<file path="config.mk">
export PLATFORM = ihp-sg13g2
export DESIGN_NAME = nibble_seq_alu_ctrl_flat
export DESIGN_NICKNAME = d
export VERILOG_FILES = /design/src/rtl/nibble_seq_alu_ctrl_if.sv /design/src/rtl/nibble_seq_alu_ctrl.sv /design/src/flat_wrapper.sv
export SDC_FILE = /design/constraint.sdc
export NUM_CORES = 1
export LEC_CHECK = 0
export BUFFER_PORTS_ARGS = -buffer_cell sg13g2_buf_2
export CAP_MARGIN = 20
export CORE_UTILIZATION = 53
export CTS_BUF_LIST = sg13g2_buf_2
export CTS_CLUSTER_SIZE = 5
export DETAILED_ROUTE_END_ITERATION = 16
export PLACE_DENSITY = 0.89
export SLEW_MARGIN = 10
export SYNTH_ARGS = -nofsm -noshare
export SYNTH_HDL_FRONTEND = slang
export SYNTH_SLANG_ARGS = --single-unit
</file>
<file path="constraint.sdc">
create_clock -name clk -period 1.6 [get_ports clk]
set_clock_uncertainty 0.2 [all_clocks]
set_input_delay 0.08 -clock clk [delete_from_list [all_inputs] [get_ports clk]]
set_output_delay 0.08 -clock clk [all_outputs]
set_load 0.03 [all_outputs]
</file>
<file path="src/rtl/nibble_seq_alu_ctrl_if.sv">
// Bundle between the execute stage, the nibble sequencer and the shared 4-bit ALU.
// The slave modport is the sequencer's view; master is the surrounding system.
interface nibble_seq_alu_ctrl_if;
    logic        start;
    logic [5:0]  opcode;
    logic [15:0] a;
    logic [15:0] b;
    logic        busy;
    logic        done;
    logic [15:0] result;
    logic        cf;
    logic        zf;
    logic        illegal;
    logic [5:0]  alu_opcode;
    logic [3:0]  alu_a;
    logic [3:0]  alu_b;
    logic [3:0]  alu_r;
    logic        alu_cf;

    modport slave (
        input  start, opcode, a, b, alu_r, alu_cf,
        output busy, done, result, cf, zf, illegal, alu_opcode, alu_a, alu_b
    );

    modport master (
        output start, opcode, a, b, alu_r, alu_cf,
        input  busy, done, result, cf, zf, illegal, alu_opcode, alu_a, alu_b
    );
endinterface

</file>
<file path="src/rtl/nibble_seq_alu_ctrl.sv">
// Runs 16-bit operations through the shared 4-bit combinational ALU one nibble per
// cycle, chaining carry/shift bits and adding a fix-up INC pass for ADD carries.
module nibble_seq_alu_ctrl (
    input  logic                        clk,
    input  logic                        reset,
    nibble_seq_alu_ctrl_if.slave        bus
);

    localparam logic [5:0] OP_AND_A_B = 6'h01;
    localparam logic [5:0] OP_OR_A_B  = 6'h02;
    localparam logic [5:0] OP_XOR_A_B = 6'h03;
    localparam logic [5:0] OP_NOT_A   = 6'h04;
    localparam logic [5:0] OP_ADD_A_B = 6'h05;
    localparam logic [5:0] OP_INC_A   = 6'h06;
    localparam logic [5:0] OP_SHL_A   = 6'h07;
    localparam logic [5:0] OP_SHR_A   = 6'h08;

    localparam logic [1:0] ST_IDLE  = 2'd0;
    localparam logic [1:0] ST_EXEC  = 2'd1;
    localparam logic [1:0] ST_FIXUP = 2'd2;
    localparam logic [1:0] ST_DONE  = 2'd3;

    logic [1:0]  state;
    logic [1:0]  cnt;
    logic        carry;
    logic        cadd_q;
    logic [3:0]  sum_q;
    logic [5:0]  op_q;
    logic [15:0] a_q;
    logic [15:0] b_q;
    logic [15:0] acc;
    logic [15:0] result_q;
    logic        cf_q;
    logic        zf_q;
    logic        illegal_q;

    logic [1:0]  pos;
    logic [3:0]  nib_val;
    logic        carry_nxt;
    logic        fix_needed;
    logic        last;
    logic        is_logic;
    logic [15:0] acc_nxt;

    function automatic logic is_legal(input logic [5:0] op);
        case (op)
            OP_AND_A_B, OP_OR_A_B, OP_XOR_A_B, OP_NOT_A,
            OP_ADD_A_B, OP_INC_A, OP_SHL_A, OP_SHR_A: is_legal = 1'b1;
            default:                                  is_legal = 1'b0;
        endcase
    endfunction

    // SHR walks from the top nibble down; everything else walks upward.
    assign pos      = (op_q == OP_SHR_A) ? ~cnt : cnt;
    assign is_logic = (op_q == OP_AND_A_B) || (op_q == OP_OR_A_B) ||
                      (op_q == OP_XOR_A_B) || (op_q == OP_NOT_A);

    always_comb begin
        nib_val    = bus.alu_r;
        carry_nxt  = 1'b0;
        fix_needed = 1'b0;
        if (state == ST_EXEC) begin
            case (op_q)
                OP_ADD_A_B: begin
                    carry_nxt  = bus.alu_cf;
                    fix_needed = carry;
                end
                OP_INC_A: carry_nxt = bus.alu_cf;
                OP_SHL_A: begin
                    nib_val   = {bus.alu_r[3:1], carry};
                    carry_nxt = bus.alu_cf;
                end
                OP_SHR_A: begin
                    nib_val   = {carry, bus.alu_r[2:0]};
                    carry_nxt = bus.alu_cf;
                end
                default: carry_nxt = 1'b0;
            endcase
        end else if (state == ST_FIXUP) begin
            carry_nxt = cadd_q | bus.alu_cf;
        end
        acc_nxt                 = acc;
        acc_nxt[{pos, 2'b00} +: 4] = nib_val;
        // INC stops early once the carry chain dies; the rest of acc already holds A.
        last = (cnt == 2'd3) || ((op_q == OP_INC_A) && !carry_nxt);
    end

    always_comb begin
        bus.alu_opcode = OP_AND_A_B;
        bus.alu_a      = 4'h0;
        bus.alu_b      = 4'h0;
        if (state == ST_EXEC) begin
            bus.alu_opcode = op_q;
            bus.alu_a      = a_q[{pos, 2'b00} +: 4];
            bus.alu_b      = b_q[{pos, 2'b00} +: 4];
        end else if (state == ST_FIXUP) begin
            bus.alu_opcode = OP_INC_A;
            bus.alu_a      = sum_q;
        end
    end

    always_ff @(posedge clk) begin
        if (reset) begin
            state     <= ST_IDLE;
            cnt       <= 2'd0;
            carry     <= 1'b0;
            cadd_q    <= 1'b0;
            sum_q     <= 4'h0;
            op_q      <= OP_AND_A_B;
            a_q       <= 16'h0000;
            b_q       <= 16'h0000;
            acc       <= 16'h0000;
            result_q  <= 16'h0000;
            cf_q      <= 1'b0;
            zf_q      <= 1'b1;
            illegal_q <= 1'b0;
        end else begin
            case (state)
                ST_IDLE, ST_DONE: begin
                    if (bus.start) begin
                        op_q      <= bus.opcode;
                        a_q       <= bus.a;
                        b_q       <= bus.b;
                        acc       <= bus.a;
                        cnt       <= 2'd0;
                        carry     <= 1'b0;
                        illegal_q <= !is_legal(bus.opcode);
                        if (is_legal(bus.opcode)) begin
                            state <= ST_EXEC;
                        end else begin
                            cf_q  <= 1'b0;
                            state <= ST_DONE;
                        end
                    end else begin
                        state <= ST_IDLE;
                    end
                end
                ST_EXEC, ST_FIXUP: begin
                    if (fix_needed) begin
                        sum_q  <= bus.alu_r;
                        cadd_q <= bus.alu_cf;
                        state  <= ST_FIXUP;
                    end else begin
                        acc   <= acc_nxt;
                        carry <= carry_nxt;
                        if (last) begin
                            result_q <= acc_nxt;
                            cf_q     <= is_logic ? 1'b0 : carry_nxt;
                            zf_q     <= (acc_nxt == 16'h0000);
                            state    <= ST_DONE;
                        end else begin
                            cnt   <= cnt + 2'd1;
                            state <= ST_EXEC;
                        end
                    end
                end
                default: state <= ST_IDLE;
            endcase
        end
    end

    assign bus.busy    = (state == ST_EXEC) || (state == ST_FIXUP);
    assign bus.done    = (state == ST_DONE);
    assign bus.result  = result_q;
    assign bus.cf      = cf_q;
    assign bus.zf      = zf_q;
    assign bus.illegal = illegal_q;

endmodule

</file>
<file path="src/flat_wrapper.sv">
// flat-port wrapper written by rule: the top's interface ports become plain ports
module nibble_seq_alu_ctrl_flat 
  (clk, reset, bus_start, bus_opcode, bus_a, bus_b, bus_alu_r, bus_alu_cf, bus_busy, bus_done, bus_result, bus_cf, bus_zf, bus_illegal, bus_alu_opcode, bus_alu_a, bus_alu_b);
  nibble_seq_alu_ctrl_if bus_i ();
  input  logic clk;
  input  logic reset;
  input wire logic [$bits(bus_i.start)-1:0] bus_start;
  input wire logic [$bits(bus_i.opcode)-1:0] bus_opcode;
  input wire logic [$bits(bus_i.a)-1:0] bus_a;
  input wire logic [$bits(bus_i.b)-1:0] bus_b;
  input wire logic [$bits(bus_i.alu_r)-1:0] bus_alu_r;
  input wire logic [$bits(bus_i.alu_cf)-1:0] bus_alu_cf;
  output wire logic [$bits(bus_i.busy)-1:0] bus_busy;
  output wire logic [$bits(bus_i.done)-1:0] bus_done;
  output wire logic [$bits(bus_i.result)-1:0] bus_result;
  output wire logic [$bits(bus_i.cf)-1:0] bus_cf;
  output wire logic [$bits(bus_i.zf)-1:0] bus_zf;
  output wire logic [$bits(bus_i.illegal)-1:0] bus_illegal;
  output wire logic [$bits(bus_i.alu_opcode)-1:0] bus_alu_opcode;
  output wire logic [$bits(bus_i.alu_a)-1:0] bus_alu_a;
  output wire logic [$bits(bus_i.alu_b)-1:0] bus_alu_b;
  assign bus_i.start = bus_start;
  assign bus_i.opcode = bus_opcode;
  assign bus_i.a = bus_a;
  assign bus_i.b = bus_b;
  assign bus_i.alu_r = bus_alu_r;
  assign bus_i.alu_cf = bus_alu_cf;
  assign bus_busy = bus_i.busy;
  assign bus_done = bus_i.done;
  assign bus_result = bus_i.result;
  assign bus_cf = bus_i.cf;
  assign bus_zf = bus_i.zf;
  assign bus_illegal = bus_i.illegal;
  assign bus_alu_opcode = bus_i.alu_opcode;
  assign bus_alu_a = bus_i.alu_a;
  assign bus_alu_b = bus_i.alu_b;
  nibble_seq_alu_ctrl u_core (.clk(clk), .reset(reset), .bus(bus_i));
endmodule
</file>
## Yosys cells after proc, flatten, opt, wreduce, memory -nomap -nowiden

Memories as Yosys holds them, arrays and structs flattened.
Cells that the tools add are included.

| cells by class | value |
|---|---|
| bitwise gates (word level) | 3 |
| $add $sub $neg | 2 |
| mux-type cells | 43 |
| eq/ne operators | 17 |
| reduce and logical (&&, ||, !) cells | 20 |
| shift operators | 4 |

Operators with widths:

| kind | count |
|---|---|
| $mux W16 | 2 |
| $pmux W16 S2 | 1 |
| $shiftx A16 B5 Y4 | 2 |
| $eq A6 B3 Y1 const B | 4 |
| $mux W1 | 20 |
| $bwmux W16 | 1 |
| $logic_not A16 Y1 | 1 |
| $mux W2 | 8 |
| $mux W4 | 4 |
| $shift A4 B6 Y16 const A | 1 |
| $shiftx A4 B6 Y16 | 1 |
| $eq A6 B2 Y1 const B | 2 |
| $ne A2 B2 Y1 const B | 4 |
| $pmux W2 S2 | 2 |
| $pmux W4 S2 | 1 |
| $eq A2 B2 Y1 const B | 3 |
| $eq A6 B1 Y1 const B | 1 |
| $eq A6 B4 Y1 const B | 1 |
| $mux W6 | 1 |
| $neg A4 Y6 | 1 |
| $reduce_and A2 Y1 | 3 |
| $reduce_and A3 Y1 | 2 |
| $logic_or A1 B1 Y1 | 5 |
| $logic_not A2 Y1 | 2 |
| 13 further kinds | 16 |

| storage, ports and cells | value |
|---|---|
| input port bits | 46 |
| flip-flop bits (word level) | 83 |
| word-level logic and storage cells | 104 |
| memories | 2 |
| memory bits (read-only) | 32 |

Memories:

| memory | words | width | rd ports | clocked after Yosys merged registers in | write ports | line | source |
|---|---|---|---|---|---|---|---|
| (no name shown) | 16 | 1 | 1 | 0 | 0 | nibble_seq_alu_ctrl.sv:46 | `case (op)` |
| (no name shown) | 16 | 1 | 1 | 0 | 0 | nibble_seq_alu_ctrl.sv:46 |  |

## Longest topological paths before layout

Gate-level depths: netlist of the first run.

| depth | value |
|---|---|
| depth after elaboration | 10 |
| mapped depth | 10 |
| depth with buffers taken out | 7 |

## Worst setup path before layout of the first run

Ideal clock, no wire load.

| timing | value |
|---|---|
| path kind | flip-flop to flip-flop |
| from | register u_core.op_q[0] |
| to | register u_core.zf_q, in the netlist u_core.bus.zf |
| path slack | -0.152 ns |
| stages on the path, launching flop included | 11 |
| setup time | 0.127 ns |
| required time | 1.273 ns |
| arrival time | 1.425 ns |
| path through | dfrbpq_1 -> buf_16 -> nor4_2 -> nand2_1 -> buf_4 -> o21ai_1 -> buf_4 -> mux2_2 -> nor4_2 -> nand3_1 -> o21ai_1 |

| between the ends | value |
|---|---|
| cells in the longest elaborated chain, start to end | 8 |
| elaborated cells between the ends (all ways) | 22 |
| classes of those cells | 1 x add/sub; 4 x eq/ne; 2 x shift; 8 x mux; 1 x bitwise; 6 x reduce/logical |

Ends and longest elaborated chain:

| item | line | source |
|---|---|---|
| from (decl) | nibble_seq_alu_ctrl.sv:28 | `logic [5:0] op_q;` |
| from (signal assigned) | nibble_seq_alu_ctrl.sv:121 | `op_q <= bus.opcode;` |
| branches (longest 8 deep; another with $neg A4 Y6) | n/a |  |
| to (signal assigned) | nibble_seq_alu_ctrl.sv:149 | `zf_q <= (acc_nxt == 16'h0000);` |
| to (decl) | nibble_seq_alu_ctrl.sv:34 | `logic zf_q;` |

Parallel ways; which one is timed is not known.
A chain may end at the register's enable or synchronous reset.

## Final worst setup path of the first run

| timing | value |
|---|---|
| from | register u_core.op_q[0] |
| to | output bus_alu_a[2] |

| between the ends | value |
|---|---|
| cells in the longest elaborated chain, start to end | 4 |

Ends and longest elaborated chain:

| item | line | source |
|---|---|---|
| $eq A6 B4 Y1 | nibble_seq_alu_ctrl.sv:54 | `assign pos = (op_q == OP_SHR_A) ? ~cnt : cnt;` |
| $mux W2 | nibble_seq_alu_ctrl.sv:54 |  |
| $shiftx A16 B5 Y4 | nibble_seq_alu_ctrl.sv:94 | `bus.alu_a = a_q[{pos, 2'b00} +: 4];` |
| $mux W4 | nibble_seq_alu_ctrl.sv:92 | `if (state == ST_EXEC) begin` |
| to (decl) | flat_wrapper.sv:20 | `output wire logic [$bits(bus_i.alu_a)-1:0] bus_alu_a;` |

No other way between the ends.

==> run_results.csv, run 1 <==
group,metric,value,unit
worst_setup_path,path_class,"reg2out",
floorplanning,die_x,165,um
yosys,synth_seq_cells,83,
power_and_ir_drop,vdd_drop_max,10.1,mV
cts,insertion_delay,380,ps
power_and_ir_drop,p_leak,352,nW
drt,first_pass_iters,5,
drt,routedWlPerCell,36.9,um
power_and_ir_drop,finalPower,5.07,mW
worst_hold_path,min_path_type,"in2reg",
timing,hold_ws,64.9,ps
drt,drcViolationCount,0,
timing,fin_crit_sh,1.36,
yosys,synthDistinctLibCells,39,
floorplanning,die-area,27300,um^2
worst_setup_path,critPathMaxStageDelay,260,ps
placed_design,gp_congestion,0.524,
finish,instances_no_fill,951,
worst_setup_path,slowest_stage,"mux4_1",
cts,cts_tree,"done",
worst_setup_path,path_delay_family,"buffers and inverters",
timing,relSlewSlack,0.844,
timing,fanout_violations,1,
global_routing,grt.total_usage,0.145,
drt,metal2_length,14800,um
cts,clkTransAtPathRegs,100,ps
worst_setup_path,cp-start-kind,"flip-flop",
worst_setup_path,path_depth,9,
yosys,postSynthCellCount,574,
yosys,syn-mean-instance-area,15.6,um^2
floorplanning,rows,34,
worst_hold_path,whs_path_depth,4,
drt,viasPerCell,7.20,
yosys,ys_seq_area_frac,0.453,
drt,drt_iter0_drc,922,
job,drv_cap,0,
yosys,synth_warnings,1,
drt,ant_nets,0,
floorplanning,io_pins,81,
worst_setup_path,reg2regPathDepth,12,
floorplanning,die-height,165,um
timing,max_freq,460,MHz
drt,wl_metal3,12800,um
timing,rsz0062_at_grt,"true",
floorplanning,n_tap_cell,0,
worst_setup_path,arrival,1890,ps
timing,slew_viol_final,0,
yosys,synth_top_area_cell,"dfrbpq_1",
floorplanning,start_util,0.539,
finish,final_common_cell,"buf_2",
finish,postLayoutCellArea,13300,um^2
placed_design,place_hpwl,17300,um
placed_design,dpl_cell_area,10700,um^2
yosys,synth_top_area_frac,0.453,
worst_setup_path,critical_path_buf_inv_count,4,
finish,fillerInstances,505,
run_status,violations,"max-fanout violations, negative setup slack",
drt,wirelength,35100,um
finish,n_antenna_cell,0,
drt,vias,6845,
cts,cts_max_path_buffers,2,
cts,cts_buffers,17,
worst_setup_path,path_max_fanout,4,
worst_setup_path,crit_chain,"nor4_2, buf_2, a21oi_2, nor2b_2, buf_8, mux4_1, a22oi_1, inv_2, buf_4",
cts,cts-root-buf,"buf_2",
timing,finalSetupViolCount,67,
timing,period_needed,2170,ps
global_routing,grt_pass1_wl,43500,um
placed_design,pre_cts_ws,-148,ps
cts,clock-sinks,83,
floorplanning,core_area,16700,um^2
yosys,synth_area,8970,um^2
global_routing,antenna_found_initial,0,
timing,worstMarginPinSlew,392,ps
global_routing,grt_max_degree,17,
cts,h-tree-depth,4,
worst_setup_path,end_kind,"output port",
finish,final_cell_mix,"buf_2, nand2_1, buf_1, tiehi, dfrbpq_1",
drt,wl_metal4,7280,um
run_status,outcome,"finished, violations left",
timing,finalHoldViolCount,0,
yosys,synthTopCellsByArea,"dfrbpq_1, nand2_1, a21oi_1, nor2_1, mux4_1",
global_routing,grt_pass1_vias,5981,
placed_design,port-buffer-count,80,
worst_setup_path,worstPathRequired,1320,ps
finish,drive_gt1_frac,0.293,
power_and_ir_drop,power_density,382,nW/um^2
global_routing,globalRouteOverflowTotal,0,
finish,area_delta_synth_final,48.0,%
placed_design,dp.cells,802,
finish,finalNetCount,984,
timing,setup_ws,-574,ps
## worst paths after layout
check	endpoint	from	slack, ps
worst max-delay path	bus_alu_a[2]	u_core.op_q[0]	-570
worst min-delay path	u_core.b_q[7]	bus_b[7]	60
worst max register to register	u_core.bus.zf	u_core.op_q[0]	-510
worst min register to register	u_core.a_q[8]	u_core.a_q[8]	120
## registers in the layout (all words and copies together), names as in the netlist
name,count
u_core.bus.zf,1
u_core.bus.cf,1
u_core.bus.result,16
u_core.a_q,16
u_core.op_q,6
u_core.sum_q,4
u_core.bus.illegal,1
u_core.carry,1
u_core.cadd_q,1
u_core.state,2
u_core.cnt,2
u_core.acc,16
u_core.b_q,16
## cells by family (layout without fill, tap and decap cells)
logic type / after synthesis / after routing / synth area share
XOR/XNOR: 3 / 3 / 0.00485
buffers and inverters: 65 / 360 / 0.0738
flip-flops: 83 / 83 / 0.453
AND/OR/NAND/NOR: 268 / 268 / 0.256
multiplexers: 26 / 26 / 0.0716
AO/OA/AOI/OAI: 128 / 128 / 0.140
other: 1 / 83 / 0.000809
## worst min-delay path, stage by stage
cell and delay, ps:
dlygate4sd3_1 360, buf_2 70, nand2_1 30, a21oi_1 60
## cell type report
cell class	instances	area, um^2	area share
Timing Repair Buffer	315	3710	0.280
Clock buffer	19	172	0.0130
Multi-Input combinational cell	425	4560	0.344
Inverter	13	79.8	0.00601
Sequential cell	83	4080	0.307
Clock inverter	13	70.8	0.00533
Tie cell	83	602	0.0454
## power by group
part,internal (mW),switching (mW),total (mW)
Sequential,2.91,0.0768,2.99
Clock,0.257,0.587,0.844
Combinational,0.578,0.661,1.24
## metrics by stage
stage | setup TNS, ps | util
3_3_place_gp | -433 | 0.642
6_report | -15810 | 0.797
5_1_grt | -19990 | 0.797
3_5_place_dp | -1860 | 0.642
4_1_cts | -6880 | 0.739
2_1_floorplan | -239 | -
## metal layers
layer | GRT usage | up-vias | part of all wire
Metal4 | 0.0389 | 57 | 0.21
Metal2 | 0.386 | 3170 | 0.42
Metal5 | 0 | - | 0.0070
Metal3 | 0.182 | 916 | 0.36
Metal1 | - | 2702 | -
## synth_stat cells
master    number
a22oi_1        5
mux2_2         6
a21o_1         3
dfrbpq_1      83
buf_1         23
nand2_1      121
and2_1        11
mux4_1         8
xor2_1         1
buf_8          6
a221oi_1      10
buf_4          7
mux2_1        12
buf_16         1
or4_1          5
inv_1         13
or2_1          5
nand3_1        6
a21oi_1       77
nor2_2         2
nor3_2         2
nor4_2         6
nand4_1        2
buf_2         15
or2_2          1
tiehi          1
or4_2          2
a21o_2         1
nor2b_2        1
a21oi_2        2
and4_2         1
nand2b_1       8
nor2b_1        6
xnor2_1        2
nor3_1        33
nor2_1        48
nand3b_1       3
nor4_1         5
o21ai_1       30
## repair_timing
item | 4_1_cts | 5_1_grt
setup buffers | 51 | 47
pin swaps | 24 | 34
hold buffers | 46 | 0
endpoints found under the setup margin | 50 | 75
cloned | 0 | 0
gates resized for setup | 69 | 106
hold endpoints to repair | 67 | 0
Power figures use the tool's default switching activity.
==> inputs of run 2 (changes only) <==
--- a/config.mk
+++ b/config.mk
@@ -16,3 +16,4 @@
 export SYNTH_ARGS = -nofsm -noshare
 export SYNTH_HDL_FRONTEND = slang
 export SYNTH_SLANG_ARGS = --single-unit
+export TNS_END_PERCENT = 30
==> run_results.csv, run 2 (synthesized netlist as in run 1, its figures left out) <==
group,metric,value,unit
timing,period_needed,2160,ps
drt,viasPerCell,7.12,
drt,wirelength,32300,um
timing,max_freq,463,MHz
cts,h-tree-depth,4,
power_and_ir_drop,switching_share,0.256,
finish,area_delta_synth_final,40.5,%
floorplanning,io_pins,81,
power_and_ir_drop,pwr-share-clk,0.168,
cts,cts_max_path_buffers,2,
cts,clkTransAtPathRegs,110,ps
floorplanning,rows,34,
cts,cts_tree,"done",
cts,clock-sinks,83,
power_and_ir_drop,power_density,388,nW/um^2
timing,worstMarginPinSlew,339,ps
drt,ant_nets,0,
global_routing,grt_pass1_vias,5695,
cts,cts_buffers,17,
job,drv_cap,0,
floorplanning,die_x,165,um
run_status,violations,"max-fanout violations, negative setup slack",
timing,fin_crit_sh,1.35,
finish,finalNetCount,946,
drt,vias,6484,
floorplanning,die-area,27300,um^2
worst_hold_path,min_path_type,"in2reg",
power_and_ir_drop,p_int,3.64,mW
power_and_ir_drop,pwr-share-comb,0.222,
timing,rsz0062_at_grt,"true",
drt,routedWlPerCell,35.5,um
floorplanning,start_util,0.539,
placed_design,port-buffer-count,80,
cts,cts-root-buf,"buf_2",
floorplanning,core_area,16700,um^2
finish,final_util,0.757,
finish,final_cell_mix,"nand2_1, buf_2, buf_1, tiehi, dfrbpq_1",
cts,insertion_delay,380,ps
global_routing,globalRouteOverflowTotal,0,
worst_setup_path,end_kind,"output port",
finish,n_antenna_cell,0,
finish,final_common_cell,"nand2_1",
worst_setup_path,cp-start-kind,"flip-flop",
timing,finalSetupTns,-12580,ps
drt,drt_iter0_drc,924,
timing,finalSetupViolCount,78,
global_routing,grt_max_degree,17,
floorplanning,die-height,165,um
drt,drcViolationCount,0,
drt,first_pass_iters,5,
timing,relSlewSlack,0.865,
worst_setup_path,path_class,"reg2out",
power_and_ir_drop,power.switching,1.25,mW
finish,drive_gt1_frac,0.257,
timing,hold_ws,37.6,ps
placed_design,gp_congestion,0.510,
worst_setup_path,path_max_fanout,7,
timing,fanout_violations,1,
global_routing,antenna_found_initial,0,
placed_design,place_hpwl,17100,um
global_routing,grt.total_usage,0.140,
worst_setup_path,worstPathRequired,1320,ps
power_and_ir_drop,seq_power_share,0.609,
worst_setup_path,arrival,1880,ps
timing,slew_viol_final,0,
timing,finalHoldViolCount,0,
power_and_ir_drop,p_leak,380,nW
global_routing,grt_pass1_wl,42000,um
power_and_ir_drop,vdd_drop_max,5.34,mV
floorplanning,n_tap_cell,0,
timing,setup_ws,-560,ps
run_status,outcome,"finished, violations left",
## run 2: routing by layer
metal / share of wire / routed length, um / vias to the layer above / GRT usage
Metal5: 0.0072 / 233 / - / 0
Metal4: 0.23 / 7270 / 52 / 0.0430
Metal3: 0.35 / 11200 / 851 / 0.173
Metal2: 0.42 / 13600 / 2963 / 0.373
Metal1: - / - / 2618 / -
## run 2: power groups by stage
stage | Sequential (mW) | Clock, mW | Combinational, mW
finish | 2.98 | 0.823 | 1.09
floorplan | 3.01 | 0 | 0.502
CTS | 2.97 | 0.734 | 0.874
global placement | 3.02 | 0 | 0.740
global route | 2.98 | 0.878 | 1.14
detailed placement | 3.03 | 0 | 0.772
## run 2: critical path: stages (launching register included)
cell and delay, ps:
dfrbpq_2 220, buf_1 80, nor4_2 180, buf_2 160, a21oi_2 100, nor2b_2 80
buf_8 120, buf_8 80, mux4_1 210, a22oi_1 130, inv_2 70, buf_8 90
## run 2: final timing paths
kind	from	endpoint	slack (ps)	cells past startpoint
worst max register to register	u_core.op_q[1]	u_core.acc[13]	-330	10
worst min-delay path	bus_b[9]	u_core.b_q[9]	40	4
worst min register to register	u_core.a_q[13]	u_core.a_q[13]	120	2
worst max-delay path	u_core.op_q[1]	bus_alu_a[1]	-560	11
## run 2: through the flow
step                      instances  area, um^2  setup slack, ps  power [mW]
after floorplan                 656        9590            -92.1        3.52
after global placement          804       10800            -27.7        3.77
after detailed placement        804       10800             -134        3.80
after CTS                       891       12000             -369        4.58
after global routing            911       12600             -674        5.00
final                           911       12600             -560        4.89
## run 2: layout make-up
| type | instances | area (um^2) |
|---|---|---|
| Multi-Input combinational cell | 425 | 4470 |
| Sequential cell | 83 | 4080 |
| Fill cell | 559 | 4050 |
| Timing Repair Buffer | 277 | 3160 |
| Tie cell | 83 | 602 |
| Clock buffer | 17 | 154 |
| Inverter | 13 | 76.2 |
| Clock inverter | 13 | 70.8 |
## run 2: timing repair
| item | CTS | global route |
|---|---|---|
| pin swaps | 11 | 32 |
| hold buffers | 45 | 0 |
| hold endpoints to repair | 65 | 0 |
| setup buffers | 14 | 25 |
| resized for setup | 38 | 67 |
| endpoints found under the setup margin | 43 | 83 |
